--- config.mk ---
export PLATFORM = ihp-sg13g2
export DESIGN_NAME = param_seq_detector
export DESIGN_NICKNAME = d
export VERILOG_FILES = /design/src/rtl/param_seq_detector.sv
export SDC_FILE = /design/constraint.sdc
export NUM_CORES = 1
export LEC_CHECK = 0
export BUFFER_PORTS_ARGS = -buffer_cell sg13g2_buf_2
export CAP_MARGIN = 15
export CORE_MARGIN = 25
export CORE_UTILIZATION = 30
export DETAILED_ROUTE_END_ITERATION = 16
export GPL_TIMING_DRIVEN = 0
export PLACE_DENSITY_LB_ADDON = 0.3
export SLEW_MARGIN = 15
export SYNTH_ARGS = -nofsm -noshare
export SYNTH_HDL_FRONTEND = slang
export SYNTH_SLANG_ARGS = --single-unit
--- constraint.sdc ---
create_clock -name clk -period 1.4 [get_ports clk]
set_input_delay 0.07 -clock clk [delete_from_list [all_inputs] [get_ports clk]]
set_output_delay 0.07 -clock clk [all_outputs]
set_load 0.02 [all_outputs]
--- src/rtl/param_seq_detector.sv ---
// Programmable serial pattern detector with overlapping/non-overlapping matching,
// a saturating match counter and a sticky match flag.
module param_seq_detector #(
    parameter  int PAT_W = 8,
    parameter  int CNT_W = 16,
    localparam int LEN_W = $clog2(PAT_W + 1)
) (
    input  logic             clk,
    input  logic             rst,
    input  logic             en,
    input  logic             in_valid,
    input  logic             in_bit,
    input  logic [PAT_W-1:0] cfg_pattern,
    input  logic [LEN_W-1:0] cfg_len,
    input  logic             cfg_overlap,
    input  logic             clr,
    output logic             match,
    output logic [CNT_W-1:0] match_cnt,
    output logic             match_seen,
    output logic             armed,
    output logic             cfg_err
);

    localparam logic [1:0] IDLE  = 2'd0;
    localparam logic [1:0] FILL  = 2'd1;
    localparam logic [1:0] ARMED = 2'd2;

    localparam logic [LEN_W-1:0] LEN_MAX = LEN_W'(PAT_W);

    logic [1:0]       state_q, state_d;
    logic [PAT_W-1:0] hist_q, hist_d;
    logic [LEN_W-1:0] fill_q, fill_d;
    logic [PAT_W-1:0] pat_q, pat_d;
    logic [LEN_W-1:0] len_q, len_d;
    logic             ovl_q, ovl_d;
    logic             err_q, err_d;
    logic             match_q, match_d;
    logic [CNT_W-1:0] cnt_q, cnt_d;
    logic             seen_q, seen_d;

    logic [PAT_W-1:0] hist_sh;
    logic [PAT_W-1:0] mask;
    logic [LEN_W-1:0] fill_inc;
    logic             eq;
    logic             hit;

    always_comb begin
        hist_sh  = {hist_q[PAT_W-2:0], in_bit};
        fill_inc = (fill_q == LEN_MAX) ? fill_q : fill_q + 1'b1;
        mask     = '0;
        for (int i = 0; i < PAT_W; i++) mask[i] = (i < int'(len_q));
        eq       = ((hist_sh ^ pat_q) & mask) == '0;
    end

    always_comb begin
        state_d = state_q;
        hist_d  = hist_q;
        fill_d  = fill_q;
        pat_d   = pat_q;
        len_d   = len_q;
        ovl_d   = ovl_q;
        err_d   = err_q;
        hit     = 1'b0;
        if (!en) begin
            state_d = IDLE;
            hist_d  = '0;
            fill_d  = '0;
            err_d   = 1'b0;
        end else begin
            case (state_q)
                IDLE: begin
                    state_d = FILL;
                    pat_d   = cfg_pattern;
                    len_d   = cfg_len;
                    ovl_d   = cfg_overlap;
                    err_d   = (cfg_len == '0) || (cfg_len > LEN_MAX);
                    hist_d  = '0;
                    fill_d  = '0;
                end
                FILL: if (in_valid) begin
                    hist_d = hist_sh;
                    fill_d = fill_inc;
                    // The beat that completes the fill is already a compare beat.
                    if (!err_q && fill_inc == len_q) begin
                        hit = eq;
                        if (eq && !ovl_q) begin
                            hist_d = '0;
                            fill_d = '0;
                        end else begin
                            state_d = ARMED;
                        end
                    end
                end
                ARMED: if (in_valid) begin
                    hist_d = hist_sh;
                    hit    = eq;
                    if (eq && !ovl_q) begin
                        hist_d  = '0;
                        fill_d  = '0;
                        state_d = FILL;
                    end
                end
                default: state_d = IDLE;
            endcase
        end
    end

    always_comb begin
        match_d = hit;
        cnt_d   = cnt_q;
        seen_d  = seen_q | hit;
        if (hit && cnt_q != '1) cnt_d = cnt_q + 1'b1;
        // clr takes priority over a coincident match.
        if (clr) begin
            cnt_d  = '0;
            seen_d = 1'b0;
        end
    end

    always_ff @(posedge clk or posedge rst) begin
        if (rst) begin
            state_q <= IDLE;
            hist_q  <= '0;
            fill_q  <= '0;
            pat_q   <= '0;
            len_q   <= '0;
            ovl_q   <= 1'b0;
            err_q   <= 1'b0;
            match_q <= 1'b0;
            cnt_q   <= '0;
            seen_q  <= 1'b0;
        end else begin
            state_q <= state_d;
            hist_q  <= hist_d;
            fill_q  <= fill_d;
            pat_q   <= pat_d;
            len_q   <= len_d;
            ovl_q   <= ovl_d;
            err_q   <= err_d;
            match_q <= match_d;
            cnt_q   <= cnt_d;
            seen_q  <= seen_d;
        end
    end

    assign match      = match_q;
    assign match_cnt  = cnt_q;
    assign match_seen = seen_q;
    assign armed      = (state_q == ARMED);
    assign cfg_err    = err_q;

endmodule

# Word level (Yosys, flattened, before mapping)
# Index checks and enable logic that the tools add are counted.
dict set report totals {
  reg_bits 45
  input_bits 19
  output_inout_bits 20
  elab_cells 81
}
dict set report op_classes {
  addsub 2
  n_lt_le_gt_ge 9
  eq_ne 12
  n_mux 31
  bitwise_logic 3
  reduce_logical 14
}
# operator n
set ops {}
lappend ops {{$mux W7} 5}
lappend ops {{$mux W16} 2}
lappend ops {{$mux W4} 7}
lappend ops {{$pmux W7 S3} 1}
lappend ops {{$add A16 B1 Y16 const B} 1}
lappend ops {{$lt A3 B4 Y1 const A} 4}
lappend ops {{$ne A16 B16 Y1 const B} 1}
lappend ops {{$mux W2} 6}
lappend ops {{$ne A3 B3 Y1 const B} 4}
lappend ops {{$pmux W4 S3} 1}
lappend ops {{$and A8 B8 Y8} 1}
lappend ops {{$logic_not A8 Y1} 1}
lappend ops {{$lt A1 B4 Y1 const A} 2}
lappend ops {{$lt A2 B4 Y1 const A} 2}
lappend ops {{$xor A8 B8 Y8} 1}
lappend ops {{$mux W1} 7}
lappend ops {{$pmux W2 S3} 1}
lappend ops {{$reduce_and A5 Y1} 1}
lappend ops {{$add A4 B1 Y4 const B} 1}
lappend ops {{$eq A4 B4 Y1} 1}
lappend ops {{$eq A4 B4 Y1 const B} 1}
lappend ops {{$gt A4 B4 Y1 const B} 1}
lappend ops {{$logic_not A4 Y1} 1}
lappend ops {{$ne A4 B1 Y1 const B} 1}
lappend ops {{other kinds (14)} 17}

# Depth between registers and ports, before layout
# Gate-level depths: netlist (run 1).
dict set report depth {
  ltp_word 11
  ltp_mapped 10
}

# Worst setup path after synthesis (run 1)
# No wires, ideal clock.
dict set report synth_timing {
  path_kind {register to register}
  startpoint {register cnt_q[1], in the netlist match_cnt[1]}
  endpoint {register cnt_q[10], in the netlist match_cnt[10]}
  setup_time_ns 0.124
  arrival_ns 1.421
  required_ns 1.276
  setup_slack_ns -0.146
  path_stages_with_launch 10
  path_buffers 2
  synth_period_minus_slack_ns 1.546
  path_cell_list {dfrbpq_1 and4_2 nand4_1 nor4_1 nand4_1 nand3_1 buf_4 buf_8 or3_1 a21oi_2}
}
dict set report synth_between {
  elab_chain_cells 3
}
# item line_no
set synth_rtl {}
lappend synth_rtl {{start: declaration} 38} ;# logic [CNT_W-1:0] cnt_q, cnt_d;
lappend synth_rtl {{start signal: assignment} 141} ;# cnt_q <= cnt_d;
lappend synth_rtl {{$add A16 B1 Y16 or $ne A16 B16 Y1 (tied branches)} 112} ;# if (hit && cnt_q != '1) cnt_d = cnt_q + 1'b1;
lappend synth_rtl {{$mux W16 or $logic_and A1 B1 Y1 (tied branches)} 112}
lappend synth_rtl {{$mux W16 or $reduce_bool A2 Y1 (tied branches)} -}
# Several ways; a longest one is shown, not always the timed one. The select of a mux whose other input is x is not followed.
# A chain may end at the register's enable or synchronous reset.

# Worst setup path in the final report (run 1)
dict set report layout_timing {
  startpoint {register len_q[3]}
  endpoint {register cnt_q[2], in the netlist match_cnt[2]}
}
dict set report layout_between {
  elab_chain_cells 9
}
# item line_no
set layout_rtl {}
lappend layout_rtl {{start: declaration} 34} ;# logic [LEN_W-1:0] len_q, len_d;
lappend layout_rtl {{start signal: assignment} 137} ;# len_q <= len_d;
lappend layout_rtl {{$lt A1 B4 Y1, or another cell as far along} 51} ;# for (int i = 0; i < PAT_W; i++) mask[i] = (i < int'(len_q));
lappend layout_rtl {{$and A8 B8 Y8} 52} ;# eq = ((hist_sh ^ pat_q) & mask) == '0;
lappend layout_rtl {{$logic_not A8 Y1} 52}
lappend layout_rtl {{$mux W1} 84} ;# if (!err_q && fill_inc == len_q) begin
lappend layout_rtl {{$mux W1} 80} ;# FILL: if (in_valid) begin
lappend layout_rtl {{$pmux W1 S2 *} 70} ;# case (state_q)
lappend layout_rtl {{$mux W1 *} 64} ;# if (!en) begin
lappend layout_rtl {{$logic_and A1 B1 Y1 *} 112}
lappend layout_rtl {{$reduce_bool A2 Y1 (no line) *} -}
# Mark *: on every way between the ends. The rest lies on a longest branch, timed or not.

==> results of run 1 <==
where the power goes:
| group | internal [mW] | switching (mW) |
|---|---|---|
| Clock | 0.243 | 0.288 |
| Combinational | 0.223 | 0.182 |
| Sequential | 1.84 | 0.0526 |
| Total | 2.31 | 0.522 |
placed cells by master (no fill, tap or decap), types with 2 or more instances in the layout:
| cell type | count |
|---|---|
| buf_4 | 13 |
| and4_2 | 2 |
| nand3_1 | 4 |
| nand4_1 | 5 |
| a21oi_2 | 11 |
| inv_1 | 25 |
| or2_1 | 6 |
| xor2_1 | 8 |
| a22oi_1 | 12 |
| nand2b_1 | 5 |
| nor3_1 | 3 |
| nor2b_1 | 5 |
| buf_2 | 43 |
| and3_1 | 2 |
| buf_1 | 40 |
| dlygate4sd3_1 | 2 |
| nor2_2 | 3 |
| and2_1 | 7 |
| o21ai_1 | 22 |
| dfrbpq_1 | 34 |
| a21oi_1 | 5 |
| dfrbpq_2 | 11 |
| xnor2_1 | 5 |
| and4_1 | 3 |
| or3_2 | 2 |
| or3_1 | 8 |
| buf_16 | 2 |
| and2_2 | 2 |
| buf_8 | 7 |
| a21o_1 | 4 |
| nor4_2 | 3 |
| nand2_1 | 16 |
| nor2_1 | 14 |
| mux2_1 | 16 |
| a221oi_1 | 2 |
layer usage:
layer / vias to the layer above / GRT usage (%)
Metal5: - / 0
Metal4: 0 / 0
Metal3: 32 / 6.771
Metal2: 928 / 10.73
Metal1: 1135 / -
what timing repair did:
item	4_1_cts	5_1_grt
hold buffers	0	2
pin swaps	35	32
endpoints found under the setup margin	30	30
hold endpoints to repair	0	2
setup buffers	32	9
gates resized for setup	33	16
sequential cells by signal, summed over array words and instances, names as in the netlist, 2 cells and up:
signal / count
len_q: 4
state_q: 2
hist_q: 7
fill_q: 4
match_cnt: 16
pat_q: 8
area by class of cell:
cell class / count / area (µm²) / area share, %
inverter: 22 / 119.8 / 2.142
multi-input combinational: 181 / 2072 / 37.07
buffer: 8 / 121.6 / 2.175
sequential: 45 / 2224 / 39.79
clock inverter: 3 / 16.33 / 0.2921
clock buffer: 9 / 130.6 / 2.337
timing repair buffer: 90 / 905.4 / 16.20
cell usage after synthesis (6+ instances only):
master / instances / area share, %
nand2_1: 16 / 2.6
o21ai_1: 22 / 4.5
xor2_1: 8 / 2.6
inv_1: 22 / 2.7
dfrbpq_1: 45 / 49
a21oi_1: 7 / 1.4
nand2b_1: 6 / 1.2
a21oi_2: 9 / 2.9
nor2_1: 17 / 2.8
a22oi_1: 12 / 2.9
mux2_1: 16 / 6.5
or2_1: 6 / 1.2
and2_1: 9 / 1.8
or3_1: 8 / 2.3
logic make-up after synthesis:
family,Yosys count
flops,45
simple gates,96
compound gates,56
buf+inv,32
mux,16
xor+xnor,13
worst max path at each step:
stage | start | to | slack [ps]
3_3_place_gp | match_cnt[2] | match_cnt[1] | -260
4_1_cts | len_q[3] | match_cnt[2] | -210
2_1_floorplan | match_cnt[2] | match_cnt[9] | -40
5_1_grt | fill_q[0] | match_cnt[2] | -280
6_report | len_q[3] | match_cnt[2] | -170
3_5_place_dp | match_cnt[2] | match_cnt[3] | -480
per-stage QoR:
stage,worst slack (ps),hold WS [ps],setup TNS [ps],utilization (%),cells
floorplan,-35.22,156.5,-365.4,-,258
detailed placement,-481.7,265.1,-7960,34.51,310
global placement,-257.7,243.1,-8595,33.75,295
global route,-276.1,5.605,-6037,39.28,358
CTS,-214.3,13.58,-3392,38.56,352
finish,-171.8,33.10,-3135,39.28,358
==> metrics.yaml, run 1 <==
hold_path:
  hold_start: "cfg_pattern[4]"
  min_path_type: "in -> reg"
  min_to: "pat_q[4]"
  holdPathStages: 2
routing:
  dr_wl_metal4_um: 181
  avgViaCountPerCell: 5.852
  top_layer: "Metal4"
  wl_mm: 9.111
  dr.pass1.iters: 4
  vias: 2095
  wl_metal3_mm: 3.925
  drc: 0
  wl_per_cell_um: 25.45
  metal2_length_mm: 5.004
  drt_iter0_markers: 106
  ant_nets: 0
setup_path:
  critPathMostFrequentCell: "buf_8"
  cp-end-kind: "flop"
  cpLargestDelayFamily: "buffers and inverters"
  crit_chain: "buf_8, buf_8, xnor2_1, mux2_1, a22oi_1, o21ai_1, nand3_1, buf_4, buf_8, buf_16, or3_2, a21oi_2"
  cp_slowest_cell: "dfrbpq_2"
  worst-path-max-fanout: 8
  path_depth: 12
  crit_path_start_kind: "flop"
  r2r-start: "len_q[3]"
  path_class: "reg -> reg"
  r2r_cells: 12
  crit_buf_inv: 5
  arrival_ps: 1680
  crit_required_ps: 1500
  reg2reg_to: "match_cnt[2]"
  reg2reg_slack_ps: -170
  crit_path_max_incr_delay_ps: 190
clock_network:
  clkSinkCount: 45
  numCtsBuffers: 9
  cts-root-buf: "buf_4"
  clockBufferDepth: 2
  cts_tree: "done"
  path_clk_slew_ps: 50
  clk-insertion-delay-late_ps: 230
  cts_max_level: 3
place:
  globalplace.congestion: 0.4523
  dp_hpwl_mm: 6.678
  placed_area_mm2: 0.004912
  io_buffer_count: 37
timing:
  max_slew.worst_pin.slew_ps: 241.6
  min_period_ps: 1572
  hold_viol: 0
  relSlewSlack_pct: 90.37
  final-max-slew-violation-count: 0
  setup_ws_ps: -171.8
  fmax_mhz: 636.2
  fin_crit_sh_pct: 112.3
  rsz0062_at_grt: "yes"
  final-setup-viol-count: 24
  drv_fanout: 0
  clock_skew_ps: 4.284
synthesis:
  synthSimpleGateAreaFrac_pct: 20.55
  synth_ff_type: "dfrbpq_1"
  synth_mux_area_share_pct: 6.510
  synth_warnings: 1
  yosysSeqAreaShare_pct: 49.44
  synth_xor_area_share_pct: 4.232
  yosysUniqueCellTypes: 34
  synth_comb_area_leader: "simple AND/OR/NAND/NOR gates"
  syn_nets: 277
  synth_area_mm2: 0.004460
  netlist_instances: 258
  synth-compound-area-share_pct: 13.54
  avgSynthCellArea_um2: 17.29
  ys_seq_elements: 45
floorplanning:
  dieArea_mm2: 0.02956
  tap_cells: 0
  rows: 31
  die_x_um: 171.9
  core_area_mm2: 0.01423
  initial_core_util_pct: 31.34
  dieHeight_um: 171.9
  io_pins: 39
finish:
  num-fill-cells: 935
  diodes: 0
  postLayoutCellArea_mm2: 0.005590
  drive_above_1_share_pct: 28.77
  area_delta_synth_final_pct: 25.35
  fin_nets: 376
global_routing:
  grtUsageTotal_pct: 4.265
  first_global_vias: 2177
  grt_pass1_wl_mm: 14.13
  gr-total-overflow: 0
  antenna_found_initial: 0
  grt_max_degree: 9
run_status:
  outcome: "finished with violations"
  violations: "setup timing"
power_and_ir_drop:
  peakVddDrop_mv: 5.325
  power_mw: 2.832
  powerDensity_mw_per_mm2: 506.6
  p_leak_nw: 563.0
run:
  cap_violations: 0
Power figures use the tool's default switching activity.
==> inputs of run 2 (changes only) <==
--- a/config.mk
+++ b/config.mk
@@ -11,8 +11,8 @@
 export CORE_UTILIZATION = 30
 export DETAILED_ROUTE_END_ITERATION = 16
 export GPL_TIMING_DRIVEN = 0
+export MAX_ROUTING_LAYER = Metal4
 export PLACE_DENSITY_LB_ADDON = 0.3
-export SLEW_MARGIN = 15
 export SYNTH_ARGS = -nofsm -noshare
 export SYNTH_HDL_FRONTEND = slang
 export SYNTH_SLANG_ARGS = --single-unit
==> run 2 against run 1 <==
  * The flow still finishes with violations (setup timing)
  * Clock-buffer cell count is the same
  * Final area did not move
  * Total power hardly changed
  * Cell count stayed put
  * Highest routed layer unchanged
  * Utilization stayed put
  * Wire length is 0.21% higher
  * Via count is 0.91% higher
  * Clock skew is 0.54 ps lower
  * Sequential share of layout area stayed put
  * Hold slack got worse by 2.5 ps
==> metrics.yaml, run 2 (synthesis results as in run 1) <==
global_routing:
  grt_max_degree: 9
  first_global_vias: 2189
  antenna_found_initial: 0
  grt_pass1_wl_mm: 14.16
  grtUsageTotal_pct: 5.926
  gr-total-overflow: 0
clock_network:
  cts_max_level: 3
  clockBufferDepth: 2
  cts_tree: "done"
  clkSinkCount: 45
  path_clk_slew_ps: 50
  numCtsBuffers: 9
  clk-insertion-delay-late_ps: 230
  cts-root-buf: "buf_4"
floorplanning:
  io_pins: 39
  die_x_um: 171.9
  rows: 31
  core_area_mm2: 0.01423
  tap_cells: 0
  initial_core_util_pct: 31.34
  dieArea_mm2: 0.02956
  dieHeight_um: 171.9
finish:
  largest_reg_flops: 16
  area_delta_synth_final_pct: 25.35
  drive_above_1_share_pct: 28.77
  postLayoutCellArea_mm2: 0.005590
  fin_nets: 376
  diodes: 0
  final_util_pct: 39.28
  layout_common_cells: "buf_2 (43), buf_1 (40), dfrbpq_1 (34)"
  num-fill-cells: 935
  final_common_cell: "buf_2"
run_status:
  violations: "setup timing"
  outcome: "finished with violations"
timing:
  rsz0062_at_grt: "yes"
  fmax_mhz: 634.1
  relSlewSlack_pct: 90.48
  hold_viol: 0
  final-max-slew-violation-count: 0
  max_slew.worst_pin.slew_ps: 238.7
  drv_fanout: 0
  setup_ws_ps: -177.0
  min_period_ps: 1577
  clock_skew_ps: 3.740
  final-setup-viol-count: 24
  fin_crit_sh_pct: 112.6
power_and_ir_drop:
  p_sw_mw: 0.5234
  p_int_mw: 2.309
  power_frac_seq_pct: 66.9
  powerDensity_mw_per_mm2: 506.8
  p_sw_share_pct: 18.47
  p_leak_nw: 563.0
  p_comb_share_pct: 14.3
  p_clk_share_pct: 18.7
  peakVddDrop_mv: 5.315
routing:
  ant_nets: 0
  avgViaCountPerCell: 5.905
  vias: 2114
  wl_per_cell_um: 25.50
  wl_mm: 9.130
  drt_iter0_markers: 90
  dr.pass1.iters: 4
  drc: 0
setup_path:
  cp-end-kind: "flop"
  cpLargestDelayFamily: "simple AND/OR/NAND/NOR gates"
  path_class: "reg -> reg"
  cp_slowest_cell: "dfrbpq_2"
  arrival_ps: 1680
  crit_required_ps: 1510
  worst-path-max-fanout: 8
  crit_path_start_kind: "flop"
  crit_chain: "buf_8, or2_1, a221oi_1, a21o_1, and4_1, nand3_1, buf_4, buf_8, buf_16, or3_2, a21oi_2"
  critPathMostFrequentCell: "buf_8"
  crit_path_max_incr_delay_ps: 190
  crit_buf_inv: 4
place:
  globalplace.congestion: 0.5533
  placed_area_mm2: 0.004912
  io_buffer_count: 37
  dp_hpwl_mm: 6.678
run:
  cap_violations: 0
hold_path:
  min_path_type: "in -> reg"
-- run 2: power groups by stage --
stage          Sequential, mW  Combinational, mW  Clock [mW]
2_1_floorplan            1.90              0.237           0
3_3_place_gp             1.91              0.303           0
3_5_place_dp             1.91              0.320           0
4_1_cts                  1.90              0.386       0.558
5_1_grt                  1.90              0.446       0.600
6_report                 1.90              0.406       0.531
-- run 2: worst paths after layout --
check / slack [ps] / to / depth (start not counted) / start
min in group asynchronous: 310 / fill_q[2] / 3 / rst
max in group asynchronous: 530 / len_q[2] / 5 / rst
setup reg to reg: -180 / match_cnt[2] / 11 / len_q[3]
hold / removal: 30 / pat_q[4] / 2 / cfg_pattern[4]
setup / recovery: -180 / match_cnt[2] / 11 / len_q[3]
hold reg to reg: 310 / match_seen / 2 / match_seen
-- run 2: layout make-up --
| type | instances | area, µm² | area share (%) |
|---|---|---|---|
| Buffer | 8 | 121.6 | 2.175 |
| Clock inverter | 3 | 16.33 | 0.2921 |
| Sequential cell | 45 | 2224 | 39.79 |
| Clock buffer | 9 | 130.6 | 2.337 |
| Inverter | 22 | 119.8 | 2.142 |
| Timing Repair Buffer | 90 | 905.4 | 16.20 |
| Multi-Input combinational cell | 181 | 2072 | 37.07 |
-- run 2: timing repair --
item / in CTS / in global routing
hold buffers: 0 / 2
gates resized for setup: 33 / 16
pin swaps: 35 / 32
cloned: 0 / 0
setup endpoints to repair: 30 / 30
endpoints found under the hold margin: 0 / 2
setup buffers: 32 / 9
-- run 2: through the flow --
| step | power (mW) | setup WS (ps) | std cells | setup TNS [ps] | hold WS [ps] |
|---|---|---|---|---|---|
| final | 2.833 | -177.0 | 358 | -3119 | 30.58 |
| after detailed placement | 2.232 | -481.7 | 310 | -7960 | 265.1 |
| after floorplan | 2.136 | -35.22 | 258 | -365.4 | 156.5 |
| after global placement | 2.217 | -257.7 | 295 | -8595 | 243.1 |
| after global routing | 2.949 | -276.2 | 358 | -6037 | 5.744 |
| after CTS | 2.840 | -214.3 | 352 | -3392 | 13.58 |
-- run 2: worst reg2reg max path, stage by stage (launching register included) --
cell and delay, ps:
dfrbpq_2 190, buf_8 80, or2_1 100, a221oi_1 170
a21o_1 160, and4_1 190, nand3_1 90, buf_4 100
buf_8 80, buf_16 70, or3_2 160, a21oi_2 70
-- run 2: per-layer routing --
layer	part of all wire, %	global-route usage, %	vias to the layer above	wire [µm]
Metal1	-	-	1133	-
Metal2	55	10.78	944	5035
Metal3	43	6.759	37	3934
Metal4	1.8	0	0	160
Metal5	0	-	-	0
==> inputs of run 3 (changes only) <==
--- a/config.mk
+++ b/config.mk
@@ -8,9 +8,10 @@
 export BUFFER_PORTS_ARGS = -buffer_cell sg13g2_buf_2
 export CAP_MARGIN = 15
 export CORE_MARGIN = 25
-export CORE_UTILIZATION = 30
+export CORE_UTILIZATION = 52
 export DETAILED_ROUTE_END_ITERATION = 16
 export GPL_TIMING_DRIVEN = 0
+export HOLD_SLACK_MARGIN = 0.03
 export MAX_ROUTING_LAYER = Metal4
 export PLACE_DENSITY_LB_ADDON = 0.3
 export SYNTH_ARGS = -nofsm -noshare
==> run 3 against run 2 <==
  * The flow still finishes with violations (setup timing)
  * Final area is 2.2% higher
  * Clock-buffer cell count rose by 4
  * Critical path depth stayed put
  * Sequential power barely moved
  * Utilization increased by 29 points
  * Largest power group unchanged
==> metrics.yaml, run 3 (synthesis results as in run 1) <==
setup_path:
  path_class: "reg -> reg"
  reg2reg_slack_ps: -180
  cp-end-kind: "flop"
  r2r-start: "len_q[3]"
  crit_end: "match_cnt[2]"
  worst-path-max-fanout: 8
  crit_required_ps: 1510
  crit_path_start_kind: "flop"
  crit_path_start: "len_q[3]"
  arrival_ps: 1690
  reg2reg_to: "match_cnt[2]"
  r2r_cells: 11
floorplanning:
  tap_cells: 0
  rows: 24
  core_area_mm2: 0.008361
  die_x_um: 142.6
  initial_core_util_pct: 53.34
  dieHeight_um: 142.6
  io_pins: 39
  dieArea_mm2: 0.02034
place:
  io_buffer_count: 37
  dp_hpwl_mm: 6.008
  placed_area_mm2: 0.004904
  globalplace.congestion: 0.6104
finish:
  largest_reg_flops: 16
  fin_nets: 386
  postLayoutCellArea_mm2: 0.005715
  layout_common_cells: "buf_1 (48), buf_2 (41), dfrbpq_1 (33)"
  area_delta_synth_final_pct: 28.15
  final_common_cell: "buf_1"
  final_util_pct: 68.36
  diodes: 0
  drive_above_1_share_pct: 25.81
global_routing:
  antenna_found_initial: 0
  gr-total-overflow: 0
  grtUsageTotal_pct: 8.473
  grt_pass1_wl_mm: 13.77
  first_global_vias: 2223
  grt_max_degree: 9
routing:
  drt_iter0_markers: 132
  dr_wl_metal4_um: 245
  wl_mm: 8.835
  vias: 2242
  avgViaCountPerCell: 6.027
  dr.pass1.iters: 4
  wl_metal3_mm: 3.653
  drc: 0
  metal2_length_mm: 4.936
  ant_nets: 0
  wl_per_cell_um: 23.75
power_and_ir_drop:
  powerDensity_mw_per_mm2: 496.9
  peakVddDrop_mv: 7.827
  p_leak_nw: 203.3
timing:
  hold_slack_ps: 50.87
  drv_fanout: 0
  setup_ws_ps: -181.0
  rsz0062_at_grt: "yes"
  final-setup-viol-count: 20
  final-max-slew-violation-count: 0
  relSlewSlack_pct: 90.61
  hold_viol: 0
  fin_crit_sh_pct: 112.9
  min_period_ps: 1581
  fmax_mhz: 632.5
  max_slew.worst_pin.slew_ps: 235.4
  clock_skew_ps: 9.616
clock_network:
  clk-insertion-delay-late_ps: 230
  numCtsBuffers: 9
  cts-root-buf: "buf_4"
  clockBufferDepth: 2
  path_clk_slew_ps: 50
  cts_tree: "done"
  clkSinkCount: 45
  cts_max_level: 3
run_status:
  violations: "setup timing"
  outcome: "finished with violations"
hold_path:
  min_path_type: "in -> reg"
run:
  cap_violations: 0
run 3: cell types whose count changed in the layout (fill, tap and decap cells not counted), sizes merged:
cell	previous run	this run
buf	105	108
dlygate4sd3	2	13
run 3: layer usage:
metal | track usage (%) | up-vias | share of wire [%]
Metal1 | - | 1160 | -
Metal2 | 16.22 | 1015 | 56
Metal3 | 9.020 | 67 | 41
Metal4 | 0 | 0 | 2.8
Metal5 | - | - | 0
run 3: power by group:
part	internal [mW]	switching [mW]
Clock	0.275	0.293
Sequential	1.84	0.0514
Combinational	0.211	0.168
Total	2.33	0.512
run 3: stage by stage:
stage / power [mW] / instances / setup TNS, ps / worst slack (ps)
floorplan: 2.136 / 258 / -365.4 / -35.22
global placement: 2.208 / 295 / -4389 / -242.3
detailed placement: 2.222 / 309 / -7029 / -445.3
CTS: 2.842 / 358 / -3452 / -221.9
global route: 2.951 / 372 / -4501 / -256.0
finish: 2.840 / 372 / -2279 / -181.0
run 3: worst max-delay path, stage by stage (launching register included):
cell and delay, ps:
dfrbpq_2 200, buf_8 80, or2_1 100, a221oi_1 170
a21o_1 160, and4_1 180, nand3_1 90, buf_4 110
buf_8 80, buf_16 70, or3_2 160, a21oi_2 60
run 3: worst min-delay path by stage:
stage                         startpoint             to  cells past startpoint
after floorplan                       en        cfg_err                      1
after global placement               clr  match_cnt[10]                      2
after detailed placement  cfg_pattern[5]       pat_q[5]                      2
after CTS                             en        cfg_err                      2
after global routing          cfg_len[3]       len_q[3]                      2
final                         cfg_len[3]       len_q[3]                      2
run 3: final cells by class:
class / instances / area, µm²
inverter: 22 / 119.8
multi-input combinational: 181 / 2056
fill: 402 / 2645
timing repair buffer: 99 / 1011
clock buffer: 13 / 159.7
sequential: 45 / 2226
buffer: 9 / 127.0
clock inverter: 3 / 16.33
run 3: what timing repair did:
action,4_1_cts,5_1_grt
setup buffers,24,14
endpoints found under the setup margin,29,31
pin swaps,19,25
gates resized for setup,22,13
hold buffers,11,2
endpoints found under the hold margin,11,2
